`src/rtl/mode_transition_controller.sv`:
```
`default_nettype none
// ============================================================================
// Module      : mode_transition_controller
// Description : Hood mode register. Arbitrates one-cycle toggle requests against
//               a legal-transition table and imposes a lockout window after each
//               change. Optional macro THIRD_ONCE_EN limits THIRD to one entry
//               per power cycle.
// Revision    : 1.0 - initial release
// ============================================================================
module mode_transition_controller #(
    parameter int LOCKOUT_CYCLES = 50_000_000,
    parameter int CNT_WIDTH      = 26
) (
    input  logic       clk,
    input  logic       rstn,
    input  logic       power_toggle,
    input  logic       stand_mode_toggle,
    input  logic       first_mode_toggle,
    input  logic       second_mode_toggle,
    input  logic       third_mode_toggle,
    input  logic       clean_mode_toggle,
    input  logic       set_mode_toggle,
    output logic [2:0] current_mode,
    output logic [2:0] previous_mode,
    output logic       mode_changed,
    output logic       lockout_active,
    output logic       third_available
);

    localparam logic [2:0] OFF_MODE    = 3'd0;
    localparam logic [2:0] STAND_MODE  = 3'd1;
    localparam logic [2:0] FIRST_MODE  = 3'd2;
    localparam logic [2:0] SECOND_MODE = 3'd3;
    localparam logic [2:0] THIRD_MODE  = 3'd4;
    localparam logic [2:0] CLEAN_MODE  = 3'd5;
    localparam logic [2:0] SET_MODE    = 3'd6;

    localparam logic [CNT_WIDTH-1:0] LOCKOUT_LOAD = CNT_WIDTH'(LOCKOUT_CYCLES);

    logic [2:0]           next_mode;
    logic                 change;
    logic [CNT_WIDTH-1:0] lock_cnt;
    logic                 third_blocked;
    logic                 mode_valid;
    logic                 power_ok;
    logic                 stand_ok;
    logic                 first_ok;
    logic                 second_ok;
    logic                 third_ok;
    logic                 clean_ok;
    logic                 set_ok;

`ifdef THIRD_ONCE_EN
    logic third_used;

    always_ff @(posedge clk or negedge rstn) begin
        if (!rstn) begin
            third_used <= 1'b0;
        end else if (change && next_mode == THIRD_MODE) begin
            third_used <= 1'b1;
        end else if (change && next_mode == OFF_MODE) begin
            third_used <= 1'b0;
        end
    end

    assign third_blocked = third_used;
`else
    assign third_blocked = 1'b0;
`endif

    // State register: mode, history, change pulse and lockout counter
    always_ff @(posedge clk or negedge rstn) begin
        if (!rstn) begin
            current_mode  <= OFF_MODE;
            previous_mode <= OFF_MODE;
            mode_changed  <= 1'b0;
            lock_cnt      <= '0;
        end else begin
            current_mode <= next_mode;
            mode_changed <= change;
            if (change) begin
                previous_mode <= current_mode;
                lock_cnt      <= LOCKOUT_LOAD;
            end else if (lock_cnt != '0) begin
                lock_cnt <= lock_cnt - CNT_WIDTH'(1);
            end
        end
    end

    // Next-state: legality filter, lockout gating, then fixed-priority pick
    always_comb begin
        mode_valid = (current_mode != 3'd7);
        power_ok   = power_toggle && (current_mode != OFF_MODE);
        stand_ok   = stand_mode_toggle && (current_mode != STAND_MODE);
        first_ok   = first_mode_toggle &&
                     (current_mode == STAND_MODE || current_mode == SECOND_MODE);
        second_ok  = second_mode_toggle &&
                     (current_mode == STAND_MODE || current_mode == FIRST_MODE);
        third_ok   = third_mode_toggle && (current_mode == STAND_MODE) && !third_blocked;
        clean_ok   = clean_mode_toggle && (current_mode == STAND_MODE);
        set_ok     = set_mode_toggle && (current_mode == STAND_MODE);

        next_mode = current_mode;
        if (!mode_valid) begin
            next_mode = OFF_MODE;
        end else if (power_ok) begin
            next_mode = OFF_MODE;
        end else if (lock_cnt == '0) begin
            if (stand_ok) begin
                next_mode = STAND_MODE;
            end else if (clean_ok) begin
                next_mode = CLEAN_MODE;
            end else if (set_ok) begin
                next_mode = SET_MODE;
            end else if (third_ok) begin
                next_mode = THIRD_MODE;
            end else if (second_ok) begin
                next_mode = SECOND_MODE;
            end else if (first_ok) begin
                next_mode = FIRST_MODE;
            end
        end
        change = (next_mode != current_mode);
    end

    // Output decode
    always_comb begin
        lockout_active  = (lock_cnt != '0);
        third_available = ~third_blocked;
    end

endmodule
`default_nettype wire

```
`config.mk`:
```
export PLATFORM = asap7
export DESIGN_NAME = mode_transition_controller
export DESIGN_NICKNAME = d
export VERILOG_FILES = /design/src/rtl/mode_transition_controller.sv
export SDC_FILE = /design/constraint.sdc
export NUM_CORES = 1
export LEC_CHECK = 0
export BUFFER_PORTS_ARGS = -buffer_cell BUFx4_ASAP7_75t_R
export CORE_ASPECT_RATIO = 1.25
export CORE_MARGIN = 0.5
export CORE_UTILIZATION = 50
export CORNER = TC
export CTS_CLUSTER_DIAMETER = 30
export CTS_CLUSTER_SIZE = 12
export DETAILED_ROUTE_END_ITERATION = 12
export GPL_ROUTABILITY_DRIVEN = 0
export PLACE_DENSITY_LB_ADDON = 0.08
export SLEW_MARGIN = 20
export SYNTH_ARGS = -nofsm -noshare
export SYNTH_HDL_FRONTEND = slang
export SYNTH_SLANG_ARGS = --single-unit
```
`constraint.sdc`:
```
# times in ps, capacitances in fF
create_clock -name clk -period 910 [get_ports clk]
set_clock_uncertainty 5 [all_clocks]
set_input_delay 136.5 -clock clk [delete_from_list [all_inputs] [get_ports clk]]
set_output_delay 136.5 -clock clk [all_outputs]
set_load 0.5 [all_outputs]
```
`asap7_excerpts/config.mk`:
```
# From asap7/config.mk (excerpt)
# A value set with ?= is a default, which the design's own settings replace.
export DONT_USE_CELLS          = *x1p*_ASAP7* *xp*_ASAP7*
export DONT_USE_CELLS          += SDF* ICG*
export IO_PLACER_H             ?= M4
export IO_PLACER_V             ?= M5
export PLACE_DENSITY ?= 0.60
export MIN_ROUTING_LAYER       ?= M2
export MIN_CLK_ROUTING_LAYER   ?= M4
export MAX_ROUTING_LAYER       ?= M7
```
`asap7_excerpts/tech.lef`:
```
# From asap7/lef/asap7_tech_1x_201209.lef (excerpt)
LAYER M2
  TYPE ROUTING ;
  DIRECTION HORIZONTAL ;
  WIDTH 0.018 ;
  PITCH 0.045 0.036 ;
END M2
LAYER M3
  TYPE ROUTING ;
  DIRECTION VERTICAL ;
  PITCH 0.036 ;
  WIDTH 0.018 ;
END M3
LAYER M4
  TYPE ROUTING ;
  DIRECTION HORIZONTAL ;
  PITCH 0.048 ;
  WIDTH 0.024 ;
END M4
LAYER M5
  TYPE ROUTING ;
  DIRECTION VERTICAL ;
  PITCH 0.048 ;
  WIDTH 0.024 ;
END M5
LAYER M6
  TYPE ROUTING ;
  DIRECTION HORIZONTAL ;
  PITCH 0.064 ;
  WIDTH 0.032 ;
END M6
LAYER M7
  TYPE ROUTING ;
  DIRECTION VERTICAL ;
  PITCH 0.064 ;
  WIDTH 0.032 ;
  TYPE ROUTING ;
  DIRECTION VERTICAL ;
END M7
# From asap7/lef/asap7sc7p5t_28_R_1x_220121a.lef (excerpt)
SITE asap7sc7p5t
  CLASS CORE ;
  SIZE 0.054 BY 0.270 ;
END asap7sc7p5t
```
`asap7_excerpts/setRC.tcl`:
```
# From asap7/setRC.tcl (excerpt)
# kohm/um and fF/um, for estimates until the routed wires are extracted.
set_layer_rc -layer M2 -resistance 4.62311E-02 -capacitance 1.84542E-01
set_layer_rc -layer M3 -resistance 3.63251E-02 -capacitance 1.53955E-01
set_layer_rc -layer M4 -resistance 2.03083E-02 -capacitance 1.89434E-01
set_layer_rc -layer M5 -resistance 1.93005E-02 -capacitance 1.71593E-01
set_layer_rc -layer M6 -resistance 1.18619E-02 -capacitance 1.76146E-01
set_layer_rc -layer M7 -resistance 1.25311E-02 -capacitance 1.47030E-01
set_wire_rc -signal -resistance 3.23151E-02 -capacitance 1.73323E-01
set_wire_rc -clock -resistance 5.13971E-02 -capacitance 1.44549E-01
```
`asap7_excerpts/cells.lib`:
```
/* An excerpt, not the whole library; the values are those that the flow read. It holds, for a
   selection of cell families, the type with the most instances after synthesis. It also covers part
   of the worst setup path after synthesis. Delay tables are given for some arcs of that path, cut
   to the rows and columns near its slews and loads. Units and nominal conditions, the same in each
   file, are given once. Everything else is left out. */
/* asap7/lib/NLDM/asap7sc7p5t_AO_RVT_TT_nldm_211120.lib.gz */
library (asap7sc7p5t_AO_RVT_TT_nldm_211120) {
  delay_model : table_lookup;
  capacitive_load_unit (1,ff);
  leakage_power_unit : "1pW";
  time_unit : "1ps";
  voltage_unit : "1V";
  nom_temperature : 25;
  nom_voltage : 0.7;
  operating_conditions (PVT_0P7V_25C) {
    process : 1;
    temperature : 25;
    voltage : 0.7;
  }
  lu_table_template (delay_template_7x7_x1) {
    variable_1 : input_net_transition;
    variable_2 : total_output_net_capacitance;
  }
  cell (AO21x1_ASAP7_75t_R) {
    area : 0.08748;
    leakage_power () {
      value : 121.333;
    }
    pin (Y) {
      direction : output;
      function : "(A1 * A2) + (B)";
      max_capacitance : 46.08;
      timing () {
        related_pin : "A1";
        timing_sense : positive_unate;
        timing_type : combinational;
        cell_fall (delay_template_7x7_x1) {
          index_1 ("5, 10, 20");
          index_2 ("1.44, 2.88");
          values ( \
            "22.7409, 27.9998", \
            "24.2102, 29.479", \
            "27.4572, 32.7291" \
          );
        }
      }
    }
    pin (A1) {
      direction : input;
      capacitance : 0.556025;
    }
    pin (A2) {
      direction : input;
      capacitance : 0.57002;
    }
    pin (B) {
      direction : input;
      capacitance : 0.570737;
    }
  }
}
/* asap7/lib/NLDM/asap7sc7p5t_INVBUF_RVT_TT_nldm_220122.lib.gz */
library (asap7sc7p5t_INVBUF_RVT_TT_nldm_211120) {
  lu_table_template (delay_template_7x7_x1) {
    variable_1 : input_net_transition;
    variable_2 : total_output_net_capacitance;
  }
  cell (BUFx12f_ASAP7_75t_R) {
    area : 0.26244;
    pin (Y) {
      direction : output;
      function : "A";
      max_capacitance : 368.64;
      timing () {
        related_pin : "A";
        timing_sense : positive_unate;
        timing_type : combinational;
        cell_fall (delay_template_7x7_x1) {
          index_1 ("20, 40");
          index_2 ("5.76, 11.52, 23.04, 46.08");
          values ( \
            "21.6225, 23.9807, 27.9103, 34.9016", \
            "27.5888, 30.0249, 34.0631, 41.1239" \
          );
        }
      }
    }
    pin (A) {
      direction : input;
      capacitance : 2.34288;
    }
  }
  cell (INVx1_ASAP7_75t_R) {
    area : 0.04374;
    pin (Y) {
      direction : output;
      function : "!A";
      max_capacitance : 46.08;
      timing () {
        related_pin : "A";
        timing_sense : negative_unate;
        timing_type : combinational;
        cell_fall (delay_template_7x7_x1) {
          index_1 ("5, 10");
          index_2 ("0.72, 1.44");
          values ( \
            "6.00518, 8.39622", \
            "7.71302, 10.1596" \
          );
        }
      }
    }
    pin (A) {
      direction : input;
      capacitance : 0.619928;
    }
  }
}
/* asap7/lib/NLDM/asap7sc7p5t_SEQ_RVT_TT_nldm_220123.lib */
library (asap7sc7p5t_SEQ_RVT_TT_nldm_220123) {
  cell (DFFASRHQNx1_ASAP7_75t_R) {
    area : 0.37908;
    leakage_power () {
      value : 288.555;
    }
    pin (QN) {
      direction : output;
      function : "IQN";
      max_capacitance : 46.08;
    }
    pin (CLK) {
      direction : input;
      capacitance : 0.462899;
    }
    pin (D) {
      direction : input;
      capacitance : 0.561679;
    }
    pin (RESETN) {
      direction : input;
      capacitance : 0.73979;
    }
    pin (SETN) {
      direction : input;
      capacitance : 1.07945;
    }
    ff (IQN,IQNN) {
      clear : "!SETN";
      clocked_on : "CLK";
      next_state : "!D";
      preset : "!RESETN";
    }
  }
}
/* asap7/lib/NLDM/asap7sc7p5t_SIMPLE_RVT_TT_nldm_211120.lib.gz */
library (asap7sc7p5t_SIMPLE_RVT_TT_nldm_211120) {
  lu_table_template (delay_template_7x7_x1) {
    variable_1 : input_net_transition;
    variable_2 : total_output_net_capacitance;
  }
  cell (AND2x2_ASAP7_75t_R) {
    area : 0.08748;
    leakage_power () {
      value : 149.786;
    }
    pin (Y) {
      direction : output;
      function : "(A * B)";
      max_capacitance : 92.16;
    }
    pin (A) {
      direction : input;
      capacitance : 0.483326;
    }
    pin (B) {
      direction : input;
      capacitance : 0.526322;
    }
  }
  cell (AND3x4_ASAP7_75t_R) {
    area : 0.20412;
    pin (Y) {
      direction : output;
      function : "(A * B * C)";
      max_capacitance : 184.32;
      timing () {
        related_pin : "C";
        timing_sense : positive_unate;
        timing_type : combinational;
        cell_fall (delay_template_7x7_x1) {
          index_1 ("20, 40, 80");
          index_2 ("5.76, 11.52, 23.04");
          values ( \
            "36.2217, 41.9898, 52.1291", \
            "43.7682, 49.546, 59.6622", \
            "56.5918, 62.5002, 72.6005" \
          );
        }
      }
    }
    pin (A) {
      direction : input;
      capacitance : 0.994911;
    }
    pin (B) {
      direction : input;
      capacitance : 0.952843;
    }
    pin (C) {
      direction : input;
      capacitance : 0.984791;
    }
  }
  cell (NAND2x1_ASAP7_75t_R) {
    area : 0.08748;
    leakage_power () {
      value : 91.2355;
    }
    pin (Y) {
      direction : output;
      function : "(!A) + (!B)";
      max_capacitance : 46.08;
    }
    pin (A) {
      direction : input;
      capacitance : 0.990183;
    }
    pin (B) {
      direction : input;
      capacitance : 0.990331;
    }
  }
  cell (NAND3x2_ASAP7_75t_R) {
    area : 0.2916;
    pin (Y) {
      direction : output;
      function : "(!A) + (!B) + (!C)";
      max_capacitance : 92.16;
      timing () {
        related_pin : "A";
        timing_sense : negative_unate;
        timing_type : combinational;
        cell_rise (delay_template_7x7_x1) {
          index_1 ("10, 20, 40");
          index_2 ("1.44, 2.88");
          values ( \
            "11.6855, 14.8976", \
            "15.0663, 18.3944", \
            "19.9792, 24.3837" \
          );
        }
      }
    }
    pin (A) {
      direction : input;
      capacitance : 2.64384;
    }
    pin (B) {
      direction : input;
      capacitance : 2.58437;
    }
    pin (C) {
      direction : input;
      capacitance : 2.38467;
    }
  }
  cell (XNOR2x2_ASAP7_75t_R) {
    area : 0.16038;
    leakage_power () {
      value : 236.537;
    }
    pin (Y) {
      direction : output;
      function : "(A * B) + (!A * !B)";
      max_capacitance : 92.16;
    }
    pin (A) {
      direction : input;
      capacitance : 0.972655;
    }
    pin (B) {
      direction : input;
      capacitance : 0.940348;
    }
  }
}
```
Cells and area after synthesis, for the excerpt's cell types:

Cells by type
* DFFASRHQNx1: count 33, area of all instances 12.510 um^2
* AND2x2: count 16, area of all instances 1.400 um^2
* XNOR2x2: count 13, area of all instances 2.085 um^2
* NAND2x1: count 13, area of all instances 1.137 um^2
* AO21x1: count 10, area of all instances 0.875 um^2
* INVx1: count 10, area of all instances 0.437 um^2
* BUFx12f: count 2, area of all instances 0.525 um^2
* NAND3x2: count 1, area of all instances 0.292 um^2
* AND3x4: count 1, area of all instances 0.204 um^2
* other types (29): count 100, area of all instances 11.941 um^2
* all cells: count 199, area of all instances 31.405 um^2

Cell delays on the worst setup path before layout:

Ideal clock, no wire load.

* path type: input to register
* arrival at the input port: 136.5 ps

Arc by arc
* INVx1: arc A to Y, edges rise to fall, input slew 0.0 ps, load capacitance 0.55 fF, cell delay 3.7 ps
* OR4x1: arc C to Y, edges fall to fall, input slew 4.7 ps, load capacitance 1.08 fF, cell delay 38.0 ps
* AO21x1: arc A1 to Y, edges fall to fall, input slew 16.6 ps, load capacitance 1.76 fF, cell delay 27.5 ps
* AO211x2: arc A2 to Y, edges fall to fall, input slew 16.6 ps, load capacitance 0.55 fF, cell delay 24.5 ps
* AO21x1: arc A1 to Y, edges fall to fall, input slew 7.7 ps, load capacitance 2.61 fF, cell delay 27.8 ps
* AND3x4: arc C to Y, edges fall to fall, input slew 22.3 ps, load capacitance 8.90 fF, cell delay 40.2 ps
* BUFx12f: arc A to Y, edges fall to fall, input slew 21.9 ps, load capacitance 18.67 fF, cell delay 27.0 ps
* NAND3x2: arc A to Y, edges fall to rise, input slew 16.9 ps, load capacitance 0.56 fF, cell delay 12.0 ps

* data arrival time: 337.3 ps
* required time: 878.8 ps
* setup slack: 541.5 ps

==> run metrics <==
status finished clean; Worst-Margin Slew 117 ps; internal power consumption 0.0875 mW; Hold Buf Count CTS 0; worst r2r dst lock_cnt[20]; XOR/XNOR Fraction of Synth Area 8.68%; Yosys warnings 1; max_cap viols 0; setup TNS 0 ps; hold path cells 1; clock root buffer BUFx2; dpl hpwl 344 um; placed cell count 306; CTS Buffer Depth 2; worst flop-to-flop path startpoint current_mode[0]; Hold WC Path Type register to register; simple logic cell fraction of the synthesized area 32.7%; post-cts gate resize count 0; async set-reset flop share out of synthesis 100%; Finished Core Util 59.5%; sequential area share after synthesis 39.8%; Area contributors post-synth DFFASRHQNx1, XNOR2x2, AND2x2; setup slack, reg-to-reg 494 ps; grt ovf 0; Yosys top cell area share 39.8%; htree depth 2; drt total wl 472 um; reg2reg path depth 8; CTS tree done; # DRC 0; Hold EP lock_cnt[25]; Antenna diodes 0; Final nets ~260; count of final max-slew check failures 0; Post-synth top cells DFFASRHQNx1, AND2x2, AND3x1, NAND2x1, XNOR2x2; initial core utilization 51.8%; worst hold margin 51.6 ps; crit path max fanout 4; Final ANT Viol Nets 0; vias per std cell 6.11; critical path data required time 769 ps; number of buffers added for setup after CTS 0; Net Sw Frac 33.1%; CTS sink cnt 33; Logic pwr share 34.5%; fraction of layout cells with a size suffix above 1 a little under two fifths; crit path DAT 295 ps; # rows 32; CP max-delay cell DFFASRHQNx1; slowest stage delay, CP approximately 77 ps; Buffers on Ports 16; relative slew slack 63.5%; die area 79.7 sq um; Layout Cells excl Fill 313; overall power 0.131 mW; kind of end point of the critical path primary output; first-pass GRT wire length 803 um; crit path kind register to primary output; Die Span X just over 8 um; adder-cell share of the synthesized area 0%; Clock transition at path regs 31 ps; HP Start lock_cnt[25]; TritonCTS buffer count 5; core area 60.7 sq um; CP Cell Sequence AND4x1 > AND4x1 > AND5x1 > NAND2x1 > BUFx4; RSZ-0062 raised after global routing no; Syn Inst Count 199; DRT iter0 DRCs 73; largest family of logic cells by synthesized area simple AND/OR/NAND/NOR gates; Hold Violations, Final 0; most area-hungry cell type in the Yosys netlist DFFASRHQNx1; Layout area overhead 14.9%; pin count of the biggest net entering global routing 34; vias in the first global route between 1,500 and 2,000; final worst slack 473 ps; synthesized area 31.4 sq um; Worst-Skew Late Latency between 50 and 60 ps; most frequent cell after synthesis DFFASRHQNx1; Top Ports 18; Switching Power 0.0433 mW; part of the cycle the worst path needs roughly 48%; Main synth FF type DFFASRHQNx1; pre-CTS setup slack approximately 470 ps; power share of the clock group 18.5%; Cell Pwr Density between 3000 and 4000 nW/um^2; fmax 2.29 GHz; number of distinct library cells after synthesis 38; placed inst area 35.5 sq um; vias 1,912; worst vdd ir 0.000747 V; CP most frequent cell AND4x1; GRT Total Usage about 7.9%; minimum clock period 437 ps; compound-gate portion of the synthesized area between 10% and 20%; wire per inst 1.51 um; Crit path max-delay family simple AND/OR/NAND/NOR gates; Syn Area/Cell 0.158 sq um; Flop pwr share between 40 and 50%; P_leak 27.5 nW; fin area 36.1 sq um; height of the die 9.86 um; Setup-failing EPs final 0; Startpoint Class register; First-pass DRT Iterations 4; worst path bufs/invs 1; Seq cells post-synth 33
## cell type report
class / count / area (sq um)
Fill cell: 342 / 24.6
Sequential cell: 33 / 12.5
Timing Repair Buffer: 16 / 1.63
Clock buffer: 6 / 0.539
Clock inverter: 1 / 0.0875
Tap cell: 64 / 1.87
Multi-Input combinational cell: 146 / 17.3
Tie cell: 34 / 1.49
Inverter: 13 / 0.656
## flip-flops by register name, indices dropped and copies added, names as in the netlist
register and cells:
current_mode 3, lock_cnt 26, mode_changed 1, previous_mode 3
## how the worst max path moves through the flow
stage	startpoint	to	slack, ps	cells past startpoint
6_report	lock_cnt[16]	lockout_active	473	5
5_1_grt	lock_cnt[16]	lockout_active	462	5
4_1_cts	lock_cnt[16]	lockout_active	471	5
3_5_place_dp	second_mode_toggle	lock_cnt[21]	475	9
3_3_place_gp	second_mode_toggle	lock_cnt[20]	476	9
2_1_floorplan	second_mode_toggle	lock_cnt[12]	541	8
## placed cells by master (no fill, tap or decap), types with 3 or more instances in the layout
| master | synthesis | final |
|---|---|---|
| OAI21x1 | 3 | 3 |
| AND2x2 | 16 | 16 |
| INVx1 | 10 | 10 |
| XOR2x2 | 4 | 4 |
| AND2x4 | 6 | 6 |
| BUFx2 | 1 | 5 |
| AO21x1 | 10 | 10 |
| BUFx4 | 0 | 16 |
| AND4x1 | 12 | 12 |
| DFFASRHQNx1 | 33 | 33 |
| AND3x1 | 13 | 13 |
| NAND2x1 | 13 | 13 |
| TIEHIx1 | 1 | 34 |
| NAND2x2 | 9 | 9 |
| OA21x2 | 9 | 9 |
| NOR2x1 | 6 | 6 |
| AND5x2 | 3 | 3 |
| AOI21x1 | 8 | 8 |
| XNOR2x2 | 13 | 13 |
| AND5x1 | 3 | 3 |
## power by group through the flow
stage	Clock (mW)	Sequential, mW	Combinational (mW)
global route	0.0258	0.0623	0.0471
global placement	0	0.0628	0.0451
detailed placement	0	0.0628	0.0450
finish	0.0242	0.0616	0.0451
CTS	0.0248	0.0615	0.0453
floorplan	0	0.0608	0.0389
## metal layers
layer  part of all wire, %  track usage, %  routed length (um)  up-vias
M1                       -               -                   -      757
M2                      38            18.0                 180     1072
M3                      53            16.1                 251       73
M4                     6.8            2.01                  32       10
M5                     1.7            2.40                   8        0
M6                       0               0                   0        0
M7                       0               0                   0        -
## kinds of logic (layout without fill, tap and decap cells)
| group | Yosys count | after routing |
|---|---|---|
| AOI/OAI and AO/OA | 38 | 38 |
| DFF | 33 | 33 |
| buffers and inverters | 19 | 36 |
| xor gates and xnor gates | 17 | 17 |
| other | 1 | 34 |
| and+or+nand+nor | 91 | 91 |
No activity file was read; power rests on OpenSTA's default activity.
